**config.mk**
```make
export PLATFORM = ihp-sg13g2
export DESIGN_NAME = alu_result_stage
export DESIGN_NICKNAME = d
export VERILOG_FILES = /design/src/rtl/alu_result_stage.sv
export SDC_FILE = /design/constraint.sdc
export NUM_CORES = 1
export LEC_CHECK = 0
export ABC_CLOCK_PERIOD_IN_PS = 1350
export BUFFER_PORTS_ARGS = -buffer_cell sg13g2_buf_2
export CAP_MARGIN = 40
export CORE_MARGIN = 18
export CORE_UTILIZATION = 39
export DETAILED_ROUTE_END_ITERATION = 8
export GPL_ROUTABILITY_DRIVEN = 0
export HOLD_SLACK_MARGIN = 0.05
export PLACE_DENSITY = 0.67
export SLEW_MARGIN = 20
export SYNTH_ARGS = -nofsm -noshare
export SYNTH_HDL_FRONTEND = slang
export SYNTH_SLANG_ARGS = --single-unit
```
**constraint.sdc**
```tcl
create_clock -name clk -period 1.35 [get_ports clk]
set_input_delay 0.0675 -clock clk [delete_from_list [all_inputs] [get_ports clk]]
set_output_delay 0.0675 -clock clk [all_outputs]
set_load 0.02 [all_outputs]
```
**src/rtl/alu_result_stage.sv**
```systemverilog
// ALU result select stage: captures the op_sel-chosen unit result into a 2-entry skid buffer.
// Optional zero flag (out_zero) enabled with macro ALU_ZERO_FLAG_EN.
module alu_result_stage #(
    parameter int unsigned WIDTH = 32
) (
    input  logic             clk,
    input  logic             rst,
    input  logic             in_valid,
    output logic             in_ready,
    input  logic [1:0]       op_sel,
    input  logic [WIDTH-1:0] and_res,
    input  logic [WIDTH-1:0] or_res,
    input  logic [WIDTH-1:0] xor_res,
    input  logic [WIDTH-1:0] add_res,
    output logic             out_valid,
    input  logic             out_ready,
    output logic [WIDTH-1:0] out_result
`ifdef ALU_ZERO_FLAG_EN
    ,
    output logic             out_zero
`endif
);

    // Each stored entry carries its zero flag in the MSB when the flag is enabled.
`ifdef ALU_ZERO_FLAG_EN
    localparam int unsigned EW = WIDTH + 1;
`else
    localparam int unsigned EW = WIDTH;
`endif

    typedef enum logic [1:0] {
        EMPTY = 2'd0,
        ONE   = 2'd1,
        TWO   = 2'd2
    } state_t;

    state_t           state_q;
    logic             in_ready_q;
    logic             out_valid_q;
    logic [EW-1:0]    main_q;
    logic [EW-1:0]    skid_q;
    logic [WIDTH-1:0] res_d;
    logic [EW-1:0]    entry_d;
    logic             in_fire;
    logic             out_fire;

    always_comb begin
        res_d = '0;
        case (op_sel)
            2'b00:   res_d = and_res;
            2'b01:   res_d = or_res;
            2'b10:   res_d = xor_res;
            default: res_d = add_res;
        endcase
    end

`ifdef ALU_ZERO_FLAG_EN
    assign entry_d  = {(res_d == '0), res_d};
    assign out_zero = main_q[WIDTH];
`else
    assign entry_d  = res_d;
`endif

    assign in_fire    = in_valid && in_ready_q;
    assign out_fire   = out_valid_q && out_ready;
    assign in_ready   = in_ready_q;
    assign out_valid  = out_valid_q;
    assign out_result = main_q[WIDTH-1:0];

    always_ff @(posedge clk) begin
        if (rst) begin
            state_q     <= EMPTY;
            in_ready_q  <= 1'b1;
            out_valid_q <= 1'b0;
            main_q      <= '0;
            skid_q      <= '0;
        end else begin
            case (state_q)
                EMPTY: begin
                    if (in_fire) begin
                        main_q      <= entry_d;
                        out_valid_q <= 1'b1;
                        state_q     <= ONE;
                    end
                end
                ONE: begin
                    case ({in_fire, out_fire})
                        2'b10: begin
                            skid_q     <= entry_d;
                            in_ready_q <= 1'b0;
                            state_q    <= TWO;
                        end
                        2'b01: begin
                            out_valid_q <= 1'b0;
                            state_q     <= EMPTY;
                        end
                        2'b11: main_q <= entry_d;
                        default: ;
                    endcase
                end
                TWO: begin
                    if (out_fire) begin
                        main_q     <= skid_q;
                        in_ready_q <= 1'b1;
                        state_q    <= ONE;
                    end
                end
                default: begin
                    state_q     <= EMPTY;
                    in_ready_q  <= 1'b1;
                    out_valid_q <= 1'b0;
                end
            endcase
        end
    end

endmodule

```
==> metrics.md, run 1 <==
| Metric | Value |
|---|---|
| Status | finished with violations |
| Failing checks | fanout limit |
| Period minus WS final | 1230 ps |
| Fin Clk Skew | 8.64 ps |
| R2r setup slk | 120 ps |
| DP Wirelength | 16.2 mm |
| Worst-path fanout max | 8 |
| Leak | 0.603 uW |
| Reg-to-Reg Start | in_ready |
| Max rail drop VDD | 7.61 mV |
| Final slew viol count | 0 |
| Reg clk slew, reported paths | 30 ps |
| PortBufs | between 150 and 200 |
| Clock power frac | 0.380 |
| Crit start category | flip-flop |
| Worst-Skew Late Latency | 300 ps |
| Max-slew headroom | 0.899 |
| Setup Viol. Count Final | 0 |
| Critical Path RT | 1520 ps |
| R2R Path End | out_result[11] |
| Via density per instance | 5.76 |
| Top post-synthesis cells by area | dfrbpq_1, mux4_1, nor3_1 |
| Overall routing resource usage | 0.0852 |
| Total Wirelength | 19.5 mm |
| Setup TNS | 0 ps |
| Fillers | 1079 |
| Overflow after GRT | 0 |
| Power density cells | 636 nW/um^2 |
| Sequential area share after synthesis | 0.433 |
| Global-route wire length before repair | 29.6 mm |
| Max Root-Sink Buffers | 2 |
| Remaining antenna violation count | 0 |
| Core Box Area | 19100 sq um |
| Area Growth Syn to Fin | 35.9% |
| Max cap viols | 0 |
| Worst Hold Path EP | skid_q[7] |
| Max-fanout violation count | 1 |
| Synth Warn # | 1 |
| Cell variety after synth | 27 |
| Most frequent cell after synthesis | dfrbpq_1 |
| Slew of the pin with the lowest slew margin | ~250 ps |
| Pin count of the biggest net entering global routing | 17 |
| Die height | roughly 180 um |
| Comb power frac | 0.159 |
| HP Class | in -> reg |
| Wire per inst | 28.2 um |
| Post-Syn Area | 7700 sq um |
| Hold Crit Depth | 3 |
| WP data arrival | about 1400 ps |
| Initial antenna violation count | 0 |
| CTS buffer count | 17 |
| Iter 0 DRT Violations | 198 |
| Remaining routing DRC violations | 0 |
| Prevailing post-synth register cell | dfrbpq_1 |
| Row count | 36 |
| TritonCTS clock tree | built |
| Switch share | 0.203 |
| Fin util | 0.548 |
| Die Area | 31100 sq um |
| Root Driver | buf_8 |
| Power after layout | around 6700 uW |
| First-pass DRT Iterations | 4 |
| CTS sink count | 68 |
| Post-CTS sizing | 0 |
| Period utilisation layout | 0.908 |
| Number of vias in the routed layout | 3973 |
| FF+latch count, synth | 68 |
| Flop pwr share | 0.460 |
| # nets final | 814 |
| Final Hold Vio Count | 0 |
| Worst Setup End Kind | flip-flop |
| Tap cell count | 0 |
| Initial core utilization | 0.404 |
| Synth top area share | 0.433 |
| Cells after Synth | 402 |
| Fmax | 816 MHz |
| Commonest cells post-synth | dfrbpq_1, nand2_1, nor3_1 |
| Reg2Reg Depth | 6 |
| Vias in the first global route | between 4k and 5k |
| Hold Path Origin | rst |
| Crit path kind | reg -> reg |
| Avg Cell Area, Syn | 19.1 sq um |
| Leading area contributor after synthesis | dfrbpq_1 |
| ANT cells | 0 |
| Num ports | 168 |
| Cell internal pwr | 5300 uW |
| H-Tree Depth | 4 |
| Switching Power | 1350 uW |
| Layout cell share with drive strength beyond 1 | 0.301 |
| Die width | 176 um |
-- power by group through the flow --
stage	clock network [uW]	registers [uW]	logic (uW)
final	2530	3060	1060
after global routing	2650	3080	1170
after CTS	2560	3070	1060
after detailed placement	0	3090	1050
after global placement	0	3080	1030
after floorplan	0	3140	645
-- final cells by class --
class                      count  area [sq um]  area share
tie                           68           494      0.0472
sequential                    68          3330       0.319
timing repair buffer         240          2220       0.213
inverter                       1          5.44    0.000520
clock inverter                12          65.3     0.00625
multi-input combinational    284          3590       0.343
clock buffer                  17           749      0.0717
-- placed cells by master (no fill, tap or decap), drive strengths merged --
| master | count |
|---|---|
| inv | 13 |
| nand3 | 3 |
| nor3 | 64 |
| mux4 | 32 |
| nand4 | 1 |
| o21ai | 1 |
| a21o | 2 |
| dfrbpq | 68 |
| and4 | 1 |
| a221oi | 32 |
| or2 | 2 |
| buf | 256 |
| tiehi | 68 |
| nor2 | 3 |
| nand2 | 67 |
| dlygate4sd3 | 1 |
| nor2b | 35 |
| a21oi | 38 |
| nand3b | 1 |
| nand2b | 2 |
-- how the worst max path moves through the flow --
| stage | startpoint | to | cells past startpoint |
|---|---|---|---|
| 6_report | in_ready | out_result[11] | 6 |
| 3_5_place_dp | state_q[1] | out_result[10] | 6 |
| 5_1_grt | state_q[1] | out_result[11] | 7 |
| 3_3_place_gp | state_q[1] | out_result[0] | 5 |
| 2_1_floorplan | in_ready | out_result[19] | 7 |
| 4_1_cts | in_ready | out_result[10] | 6 |
-- critical path, stage by stage, from the launching register on --
cell and delay (ps):
dfrbpq_1 240, nand3b_1 180, a21o_1 200, buf_4 120
buf_2 120, a221oi_1 160, nor3_1 70
-- per-stage QoR --
stage          std cells  cell area, sq um  hold slack [ps]  setup slack [ps]
2_1_floorplan        469              8180              230               297
3_3_place_gp         659              9620              285               165
3_5_place_dp         659              9620              291               142
4_1_cts              689             10500             84.9               122
5_1_grt              690             10500             89.2            -0.607
6_report             690             10500             83.9               124
-- per-layer routing --
metal | wire length, um | vias to the layer above | GRT usage
Metal1 | - | 2080 | -
Metal2 | 10900 | 1815 | 0.225
Metal3 | 7940 | 78 | 0.126
Metal4 | 654 | 0 | 0.00116
Metal5 | 0 | - | 0
-- state kept, by name, indices dropped and copies added, names as in the netlist --
register    flops
out_result     32
skid_q         32
state_q         2
in_ready        1
out_valid       1
-- cell families (layout without fill, tap and decap cells) --
kind of cell	Yosys count	count (layout)	synth area share
DFF	68	68	0.433
muxes	32	32	0.158
and+or+nand+nor	179	179	0.198
AOI/OAI and AO/OA	73	73	0.110
buffers and inverters	49	270	0.100
other	1	68	0.000943
-- repair_timing --
action                                  in CTS  in global routing
hold buffers                                 1                  0
endpoints found under the setup margin       0                  2
setup buffers                                0                  1
endpoints found under the hold margin        1                  0
(Power assumes the default switching activity.)
==> run 2, diff against run 1 <==
--- a/config.mk
+++ b/config.mk
@@ -5,7 +5,6 @@
 export SDC_FILE = /design/constraint.sdc
 export NUM_CORES = 1
 export LEC_CHECK = 0
-export ABC_CLOCK_PERIOD_IN_PS = 1350
 export BUFFER_PORTS_ARGS = -buffer_cell sg13g2_buf_2
 export CAP_MARGIN = 40
 export CORE_MARGIN = 18
@@ -13,7 +12,7 @@
 export DETAILED_ROUTE_END_ITERATION = 8
 export GPL_ROUTABILITY_DRIVEN = 0
 export HOLD_SLACK_MARGIN = 0.05
-export PLACE_DENSITY = 0.67
+export PLACE_DENSITY = 0.72
 export SLEW_MARGIN = 20
 export SYNTH_ARGS = -nofsm -noshare
 export SYNTH_HDL_FRONTEND = slang
==> metrics.md, run 2 (same netlist as run 1, synthesis figures left out) <==
| Metric | Value |
|---|---|
| Placed Cells | 656 (-0.46%) |
| Power after layout | 6630 uW (-0.36%) |
| Leak | 0.612 uW (+1.4%) |
| Fillers | 1057 (-2.0%) |
| Final std cells w/o fill | 687 (-0.43%) |
| Max rail drop VDD | 5.90 mV (-22%) |
| Cell internal pwr | 5280 uW (-0.39%) |
| CP delay by family, top | buffers and inverters |
| Unrepaired setup endpoints after global routing | true |
| Die Area | 31100 sq um (unchanged) |
| Die height | 176 um (unchanged) |
| Slowest CP cell | dfrbpq_1 |
| Pin count of the biggest net entering global routing | 17 (unchanged) |
| DP Wirelength | 16.1 mm (-0.18%) |
| Final slew viol count | 0 (unchanged) |
| Reg clk slew, reported paths | 30 ps (about the same) |
| Row count | 36 (unchanged) |
| CTS sink count | 68 (unchanged) |
| Metal4 wire length | 850 um (+30%) |
| Initial antenna violation count | 0 (unchanged) |
| Reg-to-Reg Start | state_q[1] |
| Switch share | 0.204 (+0.000235) |
| Overall routing resource usage | 0.0845 (-0.000762) |
| Area Growth Syn to Fin | 34.4% |
| Setup TNS | 0 ps (unchanged) |
| Post-route cell area | 10300 sq um (-1.1%) |
| Switching Power | 1350 uW (-0.24%) |
| Fin Clk Skew | 3.01 ps (-5.63 ps) |
| Initial core utilization | 0.404 (unchanged) |
| Comb power frac | 0.157 (-0.002) |
| WP data arrival | 1400 ps (about the same) |
| Worst-Skew Late Latency | 290 ps (about the same) |
| Remaining routing DRC violations | 0 (unchanged) |
| CP Launch Point | state_q[1] |
| Worst Hold Path EP | skid_q[14] |
| Hold Crit Depth | 3 (unchanged) |
| Vias in the first global route | 4210 (+0.19%) |
| ANT cells | 0 (unchanged) |
| Remaining antenna violation count | 0 (unchanged) |
| Iter 0 DRT Violations | 338 (+71%) |
| HP Class | in -> reg |
| TritonCTS clock tree | built |
| Wire per inst | 28.3 um (about the same) |
| # nets final | 811 (-0.37%) |
| Layout cell share with drive strength beyond 1 | 0.307 (+0.00568) |
| Root Driver | buf_8 |
| Post-DP Area | 9500 sq um (-1.3%) |
| Metal3 Wirelength | 7.73 mm (-2.7%) |
| Overflow after GRT | 0 (unchanged) |
| Max Root-Sink Buffers | 2 (unchanged) |
| Core Box Area | 19100 sq um (unchanged) |
| Die width | 176 um (unchanged) |
| Commonest non-fill, non-tap cell in the layout | buf_2 |
| Tap cell count | 0 (unchanged) |
| Period minus WS final | 1240 ps (+12.2 ps) |
| Critical Path RT | 1510 ps (about the same) |
| CTS buffer count | 17 (unchanged) |
| Final Hold Vio Count | 0 (unchanged) |
| First-pass DRT Iterations | 4 (unchanged) |
| Fin util | 0.543 (-0.00580) |
| Crit path cell chain | nor2b_2 > buf_2 > buf_8 > buf_1 > a221oi_1 > nor3_1 |
| Num ports | 168 (unchanged) |
| Fmax | 808 MHz (-0.98%) |
| Global-route wire length before repair | 29.4 mm (-0.58%) |
| Number of vias in the routed layout | 4026 (+1.3%) |
| Worst-path fanout max | 8 (unchanged) |
| PortBufs | 167 (unchanged) |
| R2R Path End | out_result[5] |
| Levels on crit path | 6 (unchanged) |
| Setup Viol. Count Final | 0 (unchanged) |
| Slew of the pin with the lowest slew margin | 198 ps (-54.4 ps) |
| DRT Metal2 WL | 10.8 mm (-0.53%) |
| Buffers & Inverters on Critical Path | 3 (+1) |
| Most frequent cells in the layout | buf_2, dfrbpq_1, tiehi |
| Flop pwr share | 0.461 (about the same) |
| Reg2Reg Depth | 6 (unchanged) |
| R2r setup slk | 110 ps (about the same) |
| Max-fanout violation count | 1 (unchanged) |
| Max cap viols | 0 (unchanged) |
| Hold Path Origin | rst |
| Status | finished with violations |
| Largest stage delay, worst path | 230 ps (about the same) |
| Max-slew headroom | 0.921 (+0.0217) |
| Period utilisation layout | 0.917 (+0.00903) |
| H-Tree Depth | 4 (unchanged) |
| Crit path kind | reg -> reg |
| Clock power frac | 0.381 (about the same) |
| Failing checks | fanout limit |
| Worst Setup End Kind | flip-flop |
| Crit start category | flip-flop |
| Via density per instance | 5.86 (+1.8%) |
| Total Wirelength | 19.4 mm (-0.38%) |
| Power density cells | 640 nW/um^2 (+0.71%) |
run 2: worst max path at each step:
stage                     endpoint  slack, ps
detailed placement   out_result[4]         50
global route         out_result[4]        -20
floorplan           out_result[19]        300
global placement    out_result[11]        130
finish               out_result[5]        110
CTS                  out_result[4]         30
run 2: cell type report:
cell class | instances | area [sq um] | share of cell area
sequential | 68 | 3330 | 0.322
clock inverter | 12 | 65.3 | 0.00631
multi-input combinational | 284 | 3590 | 0.347
inverter | 1 | 5.44 | 0.000526
clock buffer | 17 | 749 | 0.0724
tie | 68 | 494 | 0.0477
timing repair buffer | 237 | 2110 | 0.204
run 2: what timing repair did:
| item | CTS | global route |
|---|---|---|
| endpoints found under the setup margin | 0 | 30 |
| setup buffers | 0 | 1 |
| hold endpoints to repair | 1 | 0 |
| hold buffers | 1 | 0 |
| gates resized for setup | 0 | 6 |
run 2: worst min-delay path, stage by stage:
cell     delay (ps)
buf_2           110
buf_1           130
a21oi_1          40
run 2: stage by stage:
| stage | setup slack (ps) | hold WS, ps |
|---|---|---|
| after global placement | 133 | 287 |
| final | 112 | 97.5 |
| after CTS | 34.4 | 72.5 |
| after detailed placement | 47.0 | 291 |
| after global routing | -24.7 | 90.9 |
| after floorplan | 297 | 230 |
run 2: power groups by stage:
stage | Clock [uW] | Sequential [uW] | Combinational (uW)
after global routing | 2650 | 3070 | 1140
after floorplan | 0 | 3140 | 645
final | 2530 | 3060 | 1040
after CTS | 2550 | 3060 | 1040
after global placement | 0 | 3080 | 1000
after detailed placement | 0 | 3080 | 1030
run 2: routing by layer:
layer | GRT usage | share of wire
Metal5 | 0 | 0
Metal2 | 0.228 | 0.56
Metal4 | 0.00349 | 0.044
Metal3 | 0.119 | 0.40
==> run 3, diff against run 2 <==
--- a/config.mk
+++ b/config.mk
@@ -5,14 +5,15 @@
 export SDC_FILE = /design/constraint.sdc
 export NUM_CORES = 1
 export LEC_CHECK = 0
+export ABC_CLOCK_PERIOD_IN_PS = 1350
 export BUFFER_PORTS_ARGS = -buffer_cell sg13g2_buf_2
 export CAP_MARGIN = 40
 export CORE_MARGIN = 18
-export CORE_UTILIZATION = 39
+export CORE_UTILIZATION = 46
 export DETAILED_ROUTE_END_ITERATION = 8
 export GPL_ROUTABILITY_DRIVEN = 0
 export HOLD_SLACK_MARGIN = 0.05
-export PLACE_DENSITY = 0.72
+export PLACE_DENSITY = 0.82
 export SLEW_MARGIN = 20
 export SYNTH_ARGS = -nofsm -noshare
 export SYNTH_HDL_FRONTEND = slang
==> metrics.md, run 3 (same netlist as run 1, synthesis figures left out) <==
| Metric | Value |
|---|---|
| Worst-Skew Late Latency | 330 ps (+40 ps) |
| Worst Setup End Kind | flip-flop |
| Final WS setup | 109 ps (-3.27 ps) |
| Power after layout | 5610 uW (-15%) |
| Max Root-Sink Buffers | 2 (unchanged) |
| Root Driver | buf_4 |
| H-Tree Depth | 4 (unchanged) |
| Post-DP Area | 9600 sq um (+1.1%) |
| First-pass DRT Iterations | 4 (unchanged) |
| Worst-path fanout max | 8 (unchanged) |
| Status | finished with violations |
| Max-slew headroom | 0.916 (-0.00531) |
| Commonest non-fill, non-tap cell in the layout | buf_2 |
| Area Growth Syn to Fin | 31.6% |
| Overall routing resource usage | 0.0944 (+0.00991) |
| Final slew viol count | 0 (unchanged) |
| Max rail drop VDD | 5.27 mV (-11%) |
| Placed Cells | 656 (unchanged) |
| Initial core utilization | 0.480 (+0.0761) |
| Fin Clk Skew | 4.30 ps (+1.29 ps) |
| Metal4 wire length | 796 um (-6.4%) |
| CTS buffer count | 17 (unchanged) |
| Number of vias in the routed layout | 4089 (+1.6%) |
| Initial antenna violation count | 0 (unchanged) |
| Layout cell share with drive strength beyond 1 | 0.310 (+0.00301) |
| Period minus WS final | 1240 ps (+3.27 ps) |
| Final std cells w/o fill | 690 (+0.44%) |
| ANT cells | 0 (unchanged) |
| Post-route cell area | 10100 sq um (-2.1%) |
| CTS sink count | 68 (unchanged) |
| Remaining antenna violation count | 0 (unchanged) |
| Pin count of the biggest net entering global routing | 17 (unchanged) |
| Total Wirelength | 19.2 mm (-1.1%) |
| Via density per instance | 5.93 (+1.1%) |
| HP Class | in -> reg |
| Max-fanout violation count | 1 (unchanged) |
| Most frequent cells in the layout | buf_2, dfrbpq_1, tiehi |
| Num ports | 168 (unchanged) |
| Die width | 165 um (-6.3%) |
| Top sig layer | Metal4 |
| Critical Path RT | 1550 ps (+40 ps) |
| Overflow after GRT | 0 (unchanged) |
| Leak | 0.437 uW (-29%) |
| DRT Metal2 WL | 11.1 mm (+2.2%) |
| Setup TNS | 0 ps (unchanged) |
| Wire per inst | 27.8 um (-1.5%) |
| Setup Viol. Count Final | 0 (unchanged) |
| Dpl ws | 52.5 ps (+5.43 ps) |
| Period utilisation layout | 0.919 (+0.00242) |
| Die Area | 27300 sq um (-12%) |
| Unrepaired setup endpoints after global routing | false |
| Fmax | 806 MHz (-0.26%) |
| Reg clk slew, reported paths | 30 ps (about the same) |
| Iter 0 DRT Violations | 288 (-15%) |
| Die height | 165 um (-6.3%) |
| WP data arrival | 1440 ps (+40 ps) |
| Vias in the first global route | 4178 (-0.76%) |
| Slew of the pin with the lowest slew margin | 212 ps (+13.3 ps) |
| Power density cells | 554 nW/um^2 (-13%) |
| TritonCTS clock tree | built |
| Crit start category | flip-flop |
| Row count | 33 (-8.3%) |
| # nets final | 814 (+0.37%) |
| Global-route wire length before repair | 28.8 mm (-2.3%) |
| Final Hold Vio Count | 0 (unchanged) |
| PortBufs | 167 (unchanged) |
| Metal3 Wirelength | 7.33 mm (-5.2%) |
| Failing checks | fanout limit |
| Max cap viols | 0 (unchanged) |
| DP Wirelength | 16.2 mm (+0.12%) |
| Remaining routing DRC violations | 0 (unchanged) |
| Crit path kind | reg -> reg |
| Tap cell count | 0 (unchanged) |
| Core Box Area | 16000 sq um (-16%) |
-- run 3: stage by stage --
step,util,hold WS [ps]
floorplan,-,230
global placement,0.598,255
detailed placement,0.598,262
CTS,0.629,61.5
global route,0.631,66.7
finish,0.631,77.3
-- run 3: power by group --
group,internal [uW],total [uW],switching (uW)
Combinational,518,1060,545
Sequential,2980,3060,77.7
Clock,918,1490,575
Total,4410,5610,1200
-- run 3: critical path, cell delays in order (launching register included) --
cell and delay [ps]:
dfrbpq_1 250, nand3_1 180, a21o_2 220, buf_4 110, buf_4 100, a221oi_1 180
nor3_1 80
-- run 3: cell type report --
cell class | instances | area, sq um
clock buffer | 17 | 392
clock inverter | 12 | 65.3
inverter | 1 | 5.44
fill | 820 | 5920
multi-input combinational | 284 | 3590
tie | 68 | 494
timing repair buffer | 240 | 2250
sequential | 68 | 3330
-- run 3: per-layer routing --
layer   track usage  up-vias
Metal1            -     2076
Metal2        0.260     1863
Metal3        0.131      150
Metal4      0.00168        0
Metal5            0        -
-- run 3: timing repair --
item / 4_1_cts / 5_1_grt
endpoints found under the setup margin: 0 / 47
setup buffers: 0 / 3
hold endpoints to repair: 5 / 0
resized for setup: 0 / 1
hold buffers: 2 / 0
-- run 3: worst paths after layout --
| path | startpoint | depth (start not counted) | slack, ps | to |
|---|---|---|---|---|
| worst max-delay path | state_q[1] | 6 | 110 | out_result[15] |
| worst min-delay path | in_valid | 5 | 80 | out_valid |
| worst max register to register | state_q[1] | 6 | 110 | out_result[15] |
| worst min register to register | skid_q[30] | 2 | 300 | skid_q[30] |
